==> src/rtl/mmp_spdif_sample_bridge.sv <==
// ---------------------------------------------------------------------------
// mmp_spdif_sample_bridge
//
// Feeds the S/PDIF transmitter wrapper with processed audio samples. Samples
// from the mixer (already in the i_CLK_SPDIF domain) are queued in a small
// FIFO. Each transmitter request pops one sample. The popped sample is scaled
// by a ramped gain and saturated. The result is then held on o_SOUND until
// the next request. When the FIFO runs dry, the last output is held and an
// underrun is flagged.
//
// Handshake: i_SAMPLE_VALID and i_REQ are single-cycle strobes with no
// back-pressure. A write is accepted when the FIFO is not full, or when a pop
// happens in the same cycle. Otherwise the write is dropped and o_OVERRUN
// pulses. A request is served when the FIFO is non-empty. Otherwise
// o_UNDERRUN pulses and o_SOUND keeps its value. There is no write-to-read
// bypass.
//
// Ports:
//   i_CLK_SPDIF     S/PDIF clock, rising edge
//   i_RST_n         synchronous active-low reset
//   i_SAMPLE_VALID  write strobe for i_SAMPLE
//   i_SAMPLE        signed 16-bit input sample
//   i_GAIN          unsigned gain, 128 = unity
//   i_MUTE          level; ramps gain to 0 while high
//   i_REQ           pop strobe from the transmitter
//   o_SOUND         processed sample (registered)
//   o_LEVEL         FIFO occupancy 0..2**DEPTH_LOG2
//   o_UNDERRUN      pulse: request with empty FIFO
//   o_OVERRUN       pulse: write dropped because FIFO full
//   o_MUTED         high while muted and gain has reached 0
//   o_DBG_GAIN      current ramped gain (debug)
//   o_DBG_RAMP      ramp FSM state, 1 = RAMP (debug)
// ---------------------------------------------------------------------------
module mmp_spdif_sample_bridge #(
    parameter int DEPTH_LOG2 = 2,
    parameter int RAMP_STEP  = 1
) (
    input  logic                    i_CLK_SPDIF,
    input  logic                    i_RST_n,
    input  logic                    i_SAMPLE_VALID,
    input  logic [15:0]             i_SAMPLE,
    input  logic [7:0]              i_GAIN,
    input  logic                    i_MUTE,
    input  logic                    i_REQ,
    output logic [15:0]             o_SOUND,
    output logic [DEPTH_LOG2:0]     o_LEVEL,
    output logic                    o_UNDERRUN,
    output logic                    o_OVERRUN,
    output logic                    o_MUTED,
    output logic [7:0]              o_DBG_GAIN,
    output logic                    o_DBG_RAMP
);

    localparam int                DEPTH = 1 << DEPTH_LOG2;
    localparam logic [DEPTH_LOG2:0] FULL_LEVEL = (DEPTH_LOG2 + 1)'(DEPTH);
    localparam logic [8:0]        STEP = 9'(RAMP_STEP);

    typedef enum logic [0:0] {
        STEADY = 1'b0,
        RAMP   = 1'b1
    } ramp_state_t;

    // ---------------- state ----------------
    logic [15:0]           mem_q [DEPTH];
    logic [15:0]           mem_d [DEPTH];
    logic [DEPTH_LOG2-1:0] wr_ptr_q, wr_ptr_d;
    logic [DEPTH_LOG2-1:0] rd_ptr_q, rd_ptr_d;
    logic [DEPTH_LOG2:0]   level_q, level_d;
    logic [15:0]           sound_q, sound_d;
    logic                  underrun_q, underrun_d;
    logic                  overrun_q, overrun_d;
    logic                  muted_q, muted_d;
    logic [7:0]            gain_q, gain_d;
    ramp_state_t           state_q, state_d;

    // ---------------- FIFO control ----------------
    logic full, empty, push, pop;

    always_comb begin
        full  = (level_q == FULL_LEVEL);
        empty = (level_q == '0);
        pop   = i_REQ && !empty;
        // A pop in the same cycle frees the slot that the write needs.
        push  = i_SAMPLE_VALID && (!full || pop);
    end

    always_comb begin
        mem_d    = mem_q;
        wr_ptr_d = wr_ptr_q;
        rd_ptr_d = rd_ptr_q;
        level_d  = level_q;
        if (push) begin
            mem_d[wr_ptr_q] = i_SAMPLE;
            wr_ptr_d        = wr_ptr_q + 1'b1;
        end
        if (pop) begin
            rd_ptr_d = rd_ptr_q + 1'b1;
        end
        case ({push, pop})
            2'b10:   level_d = level_q + 1'b1;
            2'b01:   level_d = level_q - 1'b1;
            default: level_d = level_q;
        endcase
        underrun_d = i_REQ && empty;
        overrun_d  = i_SAMPLE_VALID && full && !pop;
    end

    // ---------------- gain and saturation ----------------
    // Signed sample times zero-extended 9-bit gain. The largest magnitude is
    // 32768*255, so 25 bits hold the product exactly.
    logic signed [24:0] s_ext, g_ext, prod, shifted;
    logic [15:0]        scaled;

    always_comb begin
        s_ext   = {{9{mem_q[rd_ptr_q][15]}}, mem_q[rd_ptr_q]};
        g_ext   = {17'b0, gain_q};
        prod    = s_ext * g_ext;
        shifted = prod >>> 7;
        if (shifted > 25'sd32767) begin
            scaled = 16'h7fff;
        end else if (shifted < -25'sd32768) begin
            scaled = 16'h8000;
        end else begin
            scaled = shifted[15:0];
        end
        // The product uses the gain from before this cycle's ramp step.
        sound_d = pop ? scaled : sound_q;
    end

    // ---------------- ramp FSM ----------------
    logic [7:0] target;
    logic [8:0] diff;
    logic [7:0] stepped;

    always_comb begin
        target = i_MUTE ? 8'd0 : i_GAIN;
        // Move one step toward the target, clamping so it never overshoots.
        if (target >= gain_q) begin
            diff    = {1'b0, target} - {1'b0, gain_q};
            stepped = (diff > STEP) ? 8'(gain_q + STEP[7:0]) : target;
        end else begin
            diff    = {1'b0, gain_q} - {1'b0, target};
            stepped = (diff > STEP) ? 8'(gain_q - STEP[7:0]) : target;
        end

        state_d = state_q;
        gain_d  = gain_q;
        case (state_q)
            STEADY: begin
                if (target != gain_q) begin
                    state_d = RAMP;
                end
            end
            RAMP: begin
                if (i_REQ) begin
                    gain_d = stepped;
                    if (stepped == target) begin
                        state_d = STEADY;
                    end
                end
            end
            default: state_d = STEADY;
        endcase

        muted_d = i_MUTE && (gain_q == 8'd0);
    end

    // ---------------- registers ----------------
    always_ff @(posedge i_CLK_SPDIF) begin
        if (!i_RST_n) begin
            wr_ptr_q   <= '0;
            rd_ptr_q   <= '0;
            level_q    <= '0;
            sound_q    <= 16'h0000;
            underrun_q <= 1'b0;
            overrun_q  <= 1'b0;
            muted_q    <= 1'b0;
            gain_q     <= 8'd0;
            state_q    <= STEADY;
        end else begin
            wr_ptr_q   <= wr_ptr_d;
            rd_ptr_q   <= rd_ptr_d;
            level_q    <= level_d;
            sound_q    <= sound_d;
            underrun_q <= underrun_d;
            overrun_q  <= overrun_d;
            muted_q    <= muted_d;
            gain_q     <= gain_d;
            state_q    <= state_d;
        end
    end

    // Storage needs no reset. The pointers and level already make stale
    // entries unreachable.
    always_ff @(posedge i_CLK_SPDIF) begin
        mem_q <= mem_d;
    end

    assign o_SOUND    = sound_q;
    assign o_LEVEL    = level_q;
    assign o_UNDERRUN = underrun_q;
    assign o_OVERRUN  = overrun_q;
    assign o_MUTED    = muted_q;
    assign o_DBG_GAIN = gain_q;
    assign o_DBG_RAMP = (state_q == RAMP);

endmodule

==> config.mk <==
export PLATFORM = asap7
export DESIGN_NAME = mmp_spdif_sample_bridge
export DESIGN_NICKNAME = d
export VERILOG_FILES = /design/src/rtl/mmp_spdif_sample_bridge.sv
export SDC_FILE = /design/constraint.sdc
export NUM_CORES = 1
export LEC_CHECK = 0
export CAP_MARGIN = 20
export CORE_MARGIN = 1
export CORE_UTILIZATION = 59
export CORNER = TC
export DETAILED_ROUTE_END_ITERATION = 8
export DONT_BUFFER_PORTS = 1
export GPL_ROUTABILITY_DRIVEN = 0
export PLACE_DENSITY = 0.84
export SYNTH_ARGS = -nofsm -noshare
export SYNTH_HDL_FRONTEND = slang
export SYNTH_SLANG_ARGS = --single-unit
==> constraint.sdc <==
# times in ps, capacitances in fF
create_clock -name i_CLK_SPDIF -period 990 [get_ports i_CLK_SPDIF]
set_clock_uncertainty 20 [all_clocks]
set_input_delay 99 -clock i_CLK_SPDIF [delete_from_list [all_inputs] [get_ports i_CLK_SPDIF]]
set_output_delay 99 -clock i_CLK_SPDIF [all_outputs]
set_load 1 [all_outputs]
======== After elaboration in Yosys (flattened, before gate mapping) ========
Index checks and enable logic that the tools add are counted.
operators by class
  add/subtract/negate cells ............... 8
  equality and inequality tests ........... 5
  shifts and indexed selects .............. 0
  order comparisons ....................... 8
  multiply operators ...................... 1
  bitwise logic cells ..................... 3
  div/mod/pow operators ................... 0
  reduce and logical (&&, ||, !) cells .... 15
  mux-type cells .......................... 17
operators with widths
  kind                    count
  $mux W16                5
  $bwmux W64              1
  $bmux W16 S2            1
  $demux W16 S2           1
  $mux W8                 4
  $mul A16 B9 Y25         1
  $gt A18 B16 Y1 const B  1
  $gt A9 B1 Y1 const B    2
  $lt A18 B16 Y1 const B  1
  $sub A8 B8 Y9           2
  $add A8 B1 Y8 const B   1
  $eq A8 B8 Y1            1
  $ge A8 B8 Y1            1
  $logic_not A8 Y1        1
  $ne A8 B8 Y1            1
  $sub A8 B1 Y8 const B   1
  $logic_and A1 B1 Y1     7
  $ge A3 B3 Y1 const B    2
  $not A2 Y3              2
  $pmux W3 S2             1
  $add A2 B1 Y2 const B   2
  $add A3 B1 Y3 const B   1
  $eq A3 B3 Y1 const B    1
  $logic_not A1 Y1        3
  other kinds (11)        13
word-level totals
  memories kept ........................... 0
  logic and storage cells ................. 70
  latch bits .............................. 0
  register bits ........................... 99
  output and inout bits ................... 31
  bits in writable memories ............... 0
  input bits .............................. 29
  memory bits (read-only) ................. 0

======== Depth between registers and ports, before layout ========
Gate-level depths: netlist (run 1).
  depth in word-level cells ............... 9
  gate-level depth with buffers ........... 29
  depth with buffers taken out ............ 24

======== Worst setup path after synthesis (run 1) ========
Ideal clock, no wire load.
  path type ............................... register to register
  from .................................... register rd_ptr_q[1]
  to ...................................... register sound_q[5], in the netlist o_SOUND[5]
  clock period less this slack ............ 960.3 ps
  data required time ...................... 963.2 ps
  path buffers ............................ 6
  arrival time ............................ 933.5 ps
  cell stages (with the launch flop) ...... 29
  setup time .............................. 6.8 ps
  path slack .............................. 29.7 ps
  path through ............................ DFFHQNx1 > BUFx6f > BUFx3 > BUFx2 > BUFx2 > AND2x2 > AO21x1 > OA21x2 > BUFx2 > OR2x2 > FAx1 > FAx1 > INVx1 > FAx1 > INVx1 > FAx1 > XOR2x2 > NAND2x1 > AO21x1 > AOI21x1 > AND2x2 > AND3x1 > AO31x2 > AOI21x1 > AO221x1 > OR4x2 > AO21x2 > BUFx6f > OA211x2
on the way
  cells in the longest elaborated chain, start to end .. 8
  elaborated cells on any way between the ends .. 9
  those cells by class .................... mul (1); order compare (2); mux (5); bitwise (1)
ends and longest elaborated chain
  element                                         RTL line  source
  start: declaration                              67        logic [DEPTH_LOG2-1:0] rd_ptr_q, rd_ptr_d;
  start signal: assignment                        182       rd_ptr_q <= rd_ptr_d;
  $not A2 Y3 (not written as such) *              115       s_ext = {{9{mem_q[rd_ptr_q][15]}}, mem_q[rd_ptr_q]};
  $bmux W16 S2 *                                  115
  $mux W16 (not written as such) * (2 in series)  115
  $mul A16 B9 Y25 *                               117       prod = s_ext * g_ext;
  $lt A18 B16 Y1                                  121       end else if (shifted < -25'sd32768) begin
  $mux W16                                        121
  $mux W16 *                                      119       if (shifted > 25'sd32767) begin
  end signal: assignment                          184       sound_q <= sound_d;
  end: declaration                                69        logic [15:0] sound_q, sound_d;
Every way passes the cells marked *; elsewhere a longest branch is shown, timed or not. The select of a mux whose other input is x is not followed.
A chain may end at the register's enable or synchronous reset.

======== Worst setup path in the final report (run 1) ========
Ends and elaborated chain as after synthesis.

==> results.md, run 1 <==
* Slowest CP cell: FAx1
* Simple-gate share of the synthesized area at 25.84%
* Area Overhead vs Synth at 2.267%
* Via count at 10780
* Later-pin clock latency in the skew report at around 73 ps
* Mapped Avg Cell Area at 0.1148 µm²
* Status: finished clean
* Final Setup Violations at 0
* Worst slew margin at 26.88%
* Total clock sinks at 99
* Syn Inst Count at 1356
* # rows at 59
* Total negative slack at 0 ps
* Hold path depth at 1
* Dpl cell area at 155.1 µm²
* Startpoint types: register
* Mapped Area at 155.7 µm²
* DR pass1 iterations at 4
* Hpwl dp at 2.276 mm
* Io pins at 60
* P_leak at 136.4 nW
* Asr flop ratio synth at 0%
* CTS H-tree lvls at 3
* Yosys warnings at 1
* CP max stage delay at 81 ps
* Die Y at 18.24 µm
* Distinct cell type count after synthesis at 43
* Adder-cell share of the synthesized area at ~15%
* PwrDens at 4258 nW/µm²
* Residual DRC at 0
* Setup CP Type: reg2reg
* DR iter-0 viols at 247
* Starting Density at 60.33%
* CTS Root Cell: BUFx4
* Core footprint at roughly 260 µm²
* Worst-margin pin slew at 234.0 ps
* Max Freq at roughly 1000 MHz
* Sequential share of the synthesized area at a little under a fifth
* First-pass GRT wire length at 4.790 mm
* Crit path top cell by count: FAx1
* Routed len/inst at 2.043 µm
* Routed WL at 2.964 mm
* Die width at 18.24 µm
* Top_reg_cell synth: DFFHQNx1
* Final Cycle Share at 96.66%
* GRT overflow at 0
* Overall die area at 332.8 µm²
* Diodes inserted at 0
* Clock buffer depth at 2
* Number of global-route vias before repair at ~10000
* Flops & latches, synth at 99
* XOR/XNOR share of the synthesized area at a little over a tenth
* Final Cell Area at 159.2 µm²
* Largest family of logic cells by synthesized area: simple AND/OR/NAND/NOR gates
* CP Capture Type: register
* VDD IR max at 1.962 mV
* Data required time at the worst endpoint at 1037 ps
* Max-cap viol count at 0
* Share of cells above drive strength 1 at around 33%
* Critical-path maximum fanout at 21
* Worst Path Arrival at 1004 ps
* Largest net degree at the start of global routing at 42
* Worst min-delay path class: in2reg
* Final slew viol count at 0
* CTS clk-pin slew, worst paths at 41 ps
* IO buf count at 0
* Synthesized Nets at around 1500
* Hold Vio Cnt, Final at 0
* Num CTS Buffers at 9
* Depth of the worst register-to-register path at 25
* Fillers at roughly 1300
* Via/cell ratio at roughly 7.4
* Crit path time final at 956.9 ps
* Final ANT Viol Nets at 0
* GRT Total Usage at 10.53%
* Post-synthesis compound-gate area fraction at 20.21%
* CTS tree: built
* Final layout net count at 1450
==> routing by layer <==
metal / track usage (%) / routed length (µm) / vias to the layer above
M1: - / - / 4081
M2: 23.41 / 1026 / 5934
M3: 22.51 / 1542 / 687
M4: 2.927 / 317 / 77
M5: 2.178 / 78 / 0
M6: 0 / 0 / 0
M7: 0 / 0 / -
==> layout by cell type, fill, tap and decap left out, types with 2 or more instances in the layout <==
master and count:
AO31x2 3, OA21x2 41, AND4x1 9, OR2x2 67
BUFx4 10, INVx2 2, XOR2x2 32, AO211x2 4
XNOR2x2 68, INVx6 2, BUFx2 3, OA211x2 52
CKINVDCx10 2, OA22x2 2, NOR2x1 162, AOI211x1 5
BUFx3 23, INVx1 206, NAND2x1 65, AO22x1 4
OAI21x1 10, AND5x1 2, OA31x2 6, MAJx2 34
AND3x1 26, XNOR2x1 3, OR4x1 5, AO221x1 3
AO32x1 7, AO21x1 131, OR3x1 38, FAx1 93
AOI21x1 20, AND2x2 77, DFFHQNx1 99, BUFx6f 3
==> worst max-delay path: cells and delay by family, from the launching register on <==
family,cells,cell delay (ps)
AO/OA/AOI/OAI,9,244
XOR/XNOR,1,54
adder cells (fa/ha/maj),4,242
AND/OR/NAND/NOR,7,202
buffers and inverters,4,107
flip-flops,1,75
==> kinds of logic after synthesis <==
family	Yosys count
simple gates	455
compound gates	290
buf+inv	281
fa+ha+maj	127
xor+xnor	104
flops	99
==> state kept, by name, summed over array words and instances, names as in the netlist, 2 cells and up <==
signal and count:
o_SOUND 16, mem_q 64, o_LEVEL 3, rd_ptr_q 2, wr_ptr_q 2, o_DBG_GAIN 8
==> synthesized netlist by cell type, types with 5 or more instances <==
cell type  count  area [µm²]
OA21x2        41       4.184
AND2x2        77       6.736
OA211x2       52       6.065
INVx1        206       9.010
DFFHQNx1      99       28.87
NAND2x1       65       5.686
AOI21x1       20       2.333
XNOR2x2       68       10.91
XOR2x2        32       5.132
OR2x2         67       5.861
NOR2x1       162       14.17
AND3x1        27       2.362
AO32x1         7      0.8165
AOI211x1       5      0.8748
AO21x1       130       11.37
MAJx2         34       4.461
BUFx2         62       4.520
OR3x1         38       3.324
AND4x1         9      0.9185
BUFx3          6      0.5249
OA31x2         6       1.312
FAx1          93       18.98
OAI21x1       10       1.166
==> path summary, 6_finish.rpt <==
kind / end / startpoint / slack, ps
min: mem_q[27]$_DFFE_PP_ / i_SAMPLE[11] / 3
max reg2reg: o_SOUND[5]$_SDFFE_PN0P_ / rd_ptr_q[1]$_SDFFE_PN0P_ / 33
max: o_SOUND[5]$_SDFFE_PN0P_ / rd_ptr_q[1]$_SDFFE_PN0P_ / 33
min reg2reg: mem_q[38]$_DFFE_PP_ / mem_q[38]$_DFFE_PP_ / 50
==> stage by stage <==
stage	hold WS, ps	util (%)	total power [W]	instances	setup WS, ps
6_report	2.716	61.69	0.0006780	1451	33.07
5_1_grt	0.03093	61.69	0.0007017	1451	-3.825
4_1_cts	0.5634	61.14	0.0006699	1436	6.882
3_5_place_dp	50.21	60.11	0.0005986	1420	14.79
3_3_place_gp	50.28	60.11	0.0005932	1420	33.49
2_1_floorplan	48.51	-	0.0005692	1356	29.72
==> layout make-up <==
cell class | instances | area [µm²] | share of cell area [%]
well taps | 118 | 3.441 | 2.161
flip-flops and latches | 99 | 28.87 | 18.13
repair buffers | 31 | 2.974 | 1.868
multi-input cells | 978 | 112.1 | 70.39
clock buffers | 9 | 0.9185 | 0.5769
clock inverters | 7 | 1.735 | 1.090
inverters | 209 | 9.200 | 5.778
==> report_power, final <==
group,internal [W],leakage [nW],switching (W)
clock,0.0000237,2.53,0.0000512
combinational,0.000205,111,0.000212
sequential,0.000164,22.5,0.0000218
total,0.000393,136,0.000285
==> repair_timing <==
action | 4_1_cts | 5_1_grt
hold endpoints to repair | 0 | 4
setup endpoints to repair | 0 | 15
setup buffers | 0 | 9
hold buffers | 0 | 3
gates resized for setup | 0 | 3
No activity file was read; power rests on OpenSTA's default activity.
==> inputs of run 2 (changes only) <==
CORE_UTILIZATION = 60   (was 59)
CTS_BUF_LIST = BUFx4_ASAP7_75t_R   (was default)
PLACE_DENSITY = 0.85   (was 0.84)
==> run 2 against run 1 <==
Routed wire length fell by 0.13%. Highest routed layer unchanged. Critical path type unchanged. Die area fell by 1.5%. Count of clock-buffer cells in the layout did not move.
==> results.md, run 2 (synthesized netlist as in run 1, its figures left out) <==
* Status: finished clean (unchanged)
* Hold Vio Cnt, Final at 0 (unchanged)
* Power share of the combinational group at 61.6% (was 61.5%)
* Starting Density at 60.94% (was 60.33%)
* VDD IR max at 2.257 mV (was 1.962 mV)
* Io pins at 60 (unchanged)
* Diodes inserted at 0 (unchanged)
* Pint at 0.0003932 W (was 0.0003927 W)
* Clock buffer depth at 2 (unchanged)
* PwrDens at 4267 nW/µm² (was 4258 nW/µm²)
* Num CTS Buffers at 9 (unchanged)
* Final Setup Violations at 0 (unchanged)
* Clk pwr share at 11.1% (was 11.0%)
* Dpl cells at 1421 (was 1420)
* Via count at 10620 (was 10780)
* CTS H-tree lvls at 3 (unchanged)
* Critical-path maximum fanout at 41 (was 21)
* DR iter-0 viols at 283 (was 247)
* Max Freq at 1040 MHz (was 1045 MHz)
* Cell Count, Final, Fillers Out at 1447 (was 1451)
* Residual DRC at 0 (unchanged)
* Later-pin clock latency in the skew report at 71 ps (was 73 ps)
* Commonest cells after routing, fill and taps aside: INVx1, NOR2x1, AO21x1 (unchanged)
* CP Capture Type: register (unchanged)
* Final Cycle Share at 97.08% (was 96.66%)
* CP max stage delay at 72 ps (was 81 ps)
* GRT overflow at 0 (unchanged)
* CP top delay family: compound AO/OA/AOI/OAI gates (unchanged)
* Routed len/inst at 2.046 µm (was 2.043 µm)
* Worst min-delay path class: in2reg (unchanged)
* Net Switching at 0.0002843 W (was 0.0002851 W)
* Via/cell ratio at 7.342 (was 7.429)
* Die Y at 18.11 µm (was 18.24 µm)
* M4 wire len at 326 µm (was 317 µm)
* Reg power frac at 27.3% (was 27.4%)
* GRT Total Usage at 11.10% (was 10.53%)
* Top reg by flops: mem_q (unchanged)
* First-pass GRT wire length at 4.813 mm (was 4.790 mm)
* CTS Root Cell: BUFx4 (unchanged)
* Crit path top cell by count: FAx1 (unchanged)
* Final slew viol count at 0 (unchanged)
* Final ANT Viol Nets at 0 (unchanged)
* Hpwl dp at 2.300 mm (was 2.276 mm)
* CTS clk-pin slew, worst paths at 38 ps (was 41 ps)
* Min Hold Slack at 5.160 ps (was 2.716 ps)
* Worst Path Arrival at 1008 ps (was 1004 ps)
* Largest net degree at the start of global routing at 42 (unchanged)
* IO buf count at 0 (unchanged)
* CTS tree: built (unchanged)
* Die width at 18.11 µm (was 18.24 µm)
* Data required time at the worst endpoint at 1037 ps (about the same)
* M2 Wirelength at 1.025 mm (was 1.026 mm)
* Final layout net count at 1446 (was 1450)
* Setup CP Type: reg2reg (unchanged)
* Worst-margin pin slew at 234.9 ps (was 234.0 ps)
* Switching share of power at 41.95% (was 42.05%)
* Total clock sinks at 99 (unchanged)
* Number of flip-flops under the largest register name at 64 (unchanged)
* P_leak at 135.0 nW (was 136.4 nW)
* Overall die area at 327.9 µm² (was 332.8 µm²)
* DR pass1 iterations at 4 (unchanged)
* Number of global-route vias before repair at 9863 (was 10020)
* Worst slew margin at 26.58% (was 26.88%)
* WP buf/inv at 4 (unchanged)
* Leading cell type in the layout, fill and taps excluded: INVx1 (unchanged)
* Routed length on M3 at 1.516 mm (was 1.542 mm)
* Slowest CP cell: DFFHQNx1 (was FAx1)
* # rows at 59 (unchanged)
* Routed WL at 2.960 mm (was 2.964 mm)
* Share of cells above drive strength 1 at 33.11% (was 33.23%)
* Area Overhead vs Synth at 1.995% (was 2.267%)
* Crit path time final at 961.1 ps (was 956.9 ps)
* Top Layer Used: M5 (unchanged)
* Max-cap viol count at 0 (unchanged)
* Startpoint types: register (unchanged)
* Core footprint at 255.5 µm² (was 258.1 µm²)
run 2: what timing repair did:
item,in CTS,in global routing
hold buffers,0,2
hold endpoints to repair,0,2
gates resized for setup,0,1
endpoints found under the setup margin,0,15
setup buffers,0,7
run 2: final timing paths:
path / startpoint / cells past startpoint / slack [ps] / to
worst max-delay path: rd_ptr_q[1]$_SDFFE_PN0P_ / 25 / 29 / o_SOUND[9]$_SDFFE_PN0P_
worst min-delay path: i_SAMPLE[13] / 1 / 5 / mem_q[61]$_DFFE_PP_
worst max register to register: rd_ptr_q[1]$_SDFFE_PN0P_ / 25 / 29 / o_SOUND[9]$_SDFFE_PN0P_
worst min register to register: mem_q[34]$_DFFE_PP_ / 2 / 50 / mem_q[34]$_DFFE_PP_
run 2: metrics by stage:
stage | setup slack [ps] | total power, W | area [µm²] | util, % | setup TNS [ps]
3_3_place_gp | 36.79 | 0.0005941 | 155.2 | 60.73 | 0
3_5_place_dp | 20.23 | 0.0005992 | 155.2 | 60.73 | 0
6_report | 28.90 | 0.0006776 | 158.8 | 62.15 | 0
5_1_grt | -1.659 | 0.0007021 | 158.8 | 62.15 | -9.962
4_1_cts | 14.51 | 0.0006702 | 157.9 | 61.82 | 0
2_1_floorplan | 29.72 | 0.0005692 | 155.7 | - | 0
run 2: area by class of cell:
type	instances	area [µm²]
multi-input cells	977	112.0
fillers	1252	96.69
flip-flops and latches	99	28.87
inverters	209	9.200
well taps	118	3.441
repair buffers	28	2.537
clock inverters	7	1.852
clock buffers	9	0.9185
run 2: per-layer routing:
| metal | track usage [%] | up-vias |
|---|---|---|
| M1 | - | 4065 |
| M5 | 2.329 | 0 |
| M4 | 3.011 | 71 |
| M6 | 0 | 0 |
| M2 | 25.01 | 5850 |
| M7 | 0 | - |
| M3 | 23.54 | 638 |
run 2: power groups by stage:
stage	clock, W	combinational (W)	sequential [W]
finish	0.0000751	0.000417	0.000185
global route	0.0000786	0.000436	0.000187
CTS	0.0000754	0.000409	0.000185
floorplan	0	0.000381	0.000188
global placement	0	0.000404	0.000190
detailed placement	0	0.000409	0.000191
==> inputs of run 3 (changes only) <==
CORE_UTILIZATION = 50   (was 60)
PLACE_DENSITY = 0.74   (was 0.85)
==> run 3 against run 2 <==
Cell area rose by 0.25%. Combinational power decreased by 2%. Non-clock buffer count is 1 higher. First-iteration DRC count shrank 14%. Critical path depth shrank 1. Die area up 18%. Count of clock-buffer cells in the layout stayed put. Worst setup slack gained 3.6 ps. Sequential share of layout area about the same. Global-route usage fell by 1.7 points. Total power fell by 0.99%. Sequential power about the same. Largest power group unchanged.
==> results.md, run 3 (synthesized netlist as in run 1, its figures left out) <==
* Clk pwr share at 11.3% (was 11.1%)
* VDD IR max at 1.596 mV (was 2.257 mV)
* Hold Vio Cnt, Final at 0 (unchanged)
* Critical-path maximum fanout at 32 (was 41)
* Power share of the combinational group at 61.1% (was 61.6%)
* Max Freq at 1044 MHz (was 1040 MHz)
* Leading cell type in the layout, fill and taps excluded: INVx1 (unchanged)
* GRT Total Usage at 9.446% (was 11.10%)
* Final Cell Area at 159.2 µm² (was 158.8 µm²)
* IO buf count at 0 (unchanged)
* PwrDens at 4215 nW/µm² (was 4267 nW/µm²)
* Hpwl dp at 2.308 mm (was 2.300 mm)
* Share of cells above drive strength 1 at 33.18% (was 33.11%)
* Startpoint types: register (unchanged)
* Largest net degree at the start of global routing at 34 (was 42)
* Pint at 0.0003893 W (was 0.0003932 W)
* Final ANT Viol Nets at 0 (unchanged)
* Status: finished clean (unchanged)
* GRT overflow at 0 (unchanged)
* Die Y at 19.65 µm (was 18.11 µm)
* Worst slack, placed at 28.65 ps (was 20.23 ps)
* CTS Root Cell: BUFx4 (unchanged)
* Routed len/inst at 2.032 µm (was 2.046 µm)
* Via count at 10490 (was 10620)
* DR iter-0 viols at 242 (was 283)
* Total negative slack at 0 ps (unchanged)
* CTS tree: built (unchanged)
* PnR worst setup slack at 32.46 ps (was 28.90 ps)
* Commonest cells after routing, fill and taps aside: INVx1, NOR2x1, AO21x1 (unchanged)
* Worst slew margin at 27.78% (was 26.58%)
* Setup CP Type: reg2reg (unchanged)
* Die width at 19.65 µm (was 18.11 µm)
* Overall die area at 385.9 µm² (was 327.9 µm²)
* Dpl cell area at 155.8 µm² (was 155.2 µm²)
* Later-pin clock latency in the skew report at 72 ps (was 71 ps)
* Final Cycle Share at 96.72% (was 97.08%)
* Worst Path Arrival at 1005 ps (was 1008 ps)
* Number of global-route vias before repair at 9658 (was 9863)
* Clock buffer depth at 2 (unchanged)
* Reg power frac at 27.6% (was 27.3%)
* CTS H-tree lvls at 3 (unchanged)
* Routed WL at 2.964 mm (was 2.960 mm)
* Data required time at the worst endpoint at 1038 ps (was 1037 ps)
* Worst-margin pin slew at 231.1 ps (was 234.9 ps)
* Net Switching at 0.0002815 W (was 0.0002843 W)
* Total clock sinks at 99 (unchanged)
* Final Setup Violations at 0 (unchanged)
* P_leak at 135.3 nW (was 135.0 nW)
* Total power at 0.0006709 W (was 0.0006776 W)
* Final layout net count at 1446 (unchanged)
* Diodes inserted at 0 (unchanged)
* Crit path time final at 957.5 ps (was 961.1 ps)
* Max-cap viol count at 0 (unchanged)
* Via/cell ratio at 7.188 (was 7.342)
* RSZ-0062 raised after global routing: false
* Switching share of power at 41.96% (was 41.95%)
* CP Capture Type: register (unchanged)
* Core footprint at 309.0 µm² (was 255.5 µm²)
* Residual DRC at 0 (unchanged)
* Num CTS Buffers at 9 (unchanged)
* Area Overhead vs Synth at 2.247% (was 1.995%)
* Starting Density at 50.39% (was 60.94%)
* First-pass GRT wire length at 4.798 mm (was 4.813 mm)
* DR pass1 iterations at 4 (unchanged)
* Worst min-delay path class: in2reg (unchanged)
* Final slew viol count at 0 (unchanged)
* CTS clk-pin slew, worst paths at 38 ps (about the same)
* Final Util at 51.52% (was 62.15%)
* Io pins at 60 (unchanged)
* Number of flip-flops under the largest register name at 64 (unchanged)
* Top reg by flops: mem_q (unchanged)
* # rows at 65 (was 59)
[run 3: critical path: stages, from the launching register on]
cell	delay, ps
DFFHQNx1	72
BUFx6f	37
AND2x2	32
AO21x1	21
OR2x2	22
OA21x2	32
OR2x2	35
FAx1	58
FAx1	51
INVx1	19
FAx1	41
INVx1	19
FAx1	71
XOR2x2	52
NAND2x1	11
AO21x1	27
AOI21x1	14
AND2x2	25
AND3x1	27
AO31x2	31
AOI21x1	26
AO221x1	35
OR4x2	69
AO21x2	53
OA211x2	38
[run 3: power by group through the flow]
stage               sequential [W]  clock [W]  combinational [W]
floorplan                 0.000188          0           0.000381
global placement          0.000191          0           0.000405
detailed placement        0.000191          0           0.000408
CTS                       0.000186  0.0000762           0.000409
global route              0.000187  0.0000797           0.000430
finish                    0.000185  0.0000755           0.000410
[run 3: layout make-up]
type | count | area (µm²)
repair buffers | 29 | 2.610
well taps | 130 | 3.791
clock buffers | 9 | 0.9185
inverters | 209 | 9.200
multi-input cells | 976 | 111.9
flip-flops and latches | 99 | 28.87
fillers | 1593 | 149.8
clock inverters | 7 | 1.910
[run 3: path summary, 6_finish.rpt]
path	start	to	slack [ps]	depth (start not counted)
setup / recovery	rd_ptr_q[1]$_SDFFE_PN0P_	o_SOUND[6]$_SDFFE_PN0P_	32	24
setup reg to reg	rd_ptr_q[1]$_SDFFE_PN0P_	o_SOUND[6]$_SDFFE_PN0P_	32	24
hold / removal	i_SAMPLE[3]	mem_q[3]$_DFFE_PP_	5	1
hold reg to reg	mem_q[43]$_DFFE_PP_	mem_q[43]$_DFFE_PP_	50	2
[run 3: timing repair]
item | in CTS | in global routing
hold buffers | 0 | 3
setup buffers | 0 | 4
endpoints found under the setup margin | 0 | 15
endpoints found under the hold margin | 0 | 4
resized for setup | 0 | 1
[run 3: metal layers]
metal	track usage, %	up-vias	wire length (µm)
M1	-	4065	-
M2	22.13	5826	1117
M3	19.83	550	1497
M4	2.587	46	303
M5	1.039	0	44
M6	0	0	0
M7	0	-	0
[run 3: stage by stage]
step / cells / hold slack, ps
after detailed placement: 1436 / 50.20
after global placement: 1436 / 50.57
after floorplan: 1356 / 48.51
after CTS: 1452 / 0.8522
after global routing: 1459 / 0.2520
final: 1459 / 5.134
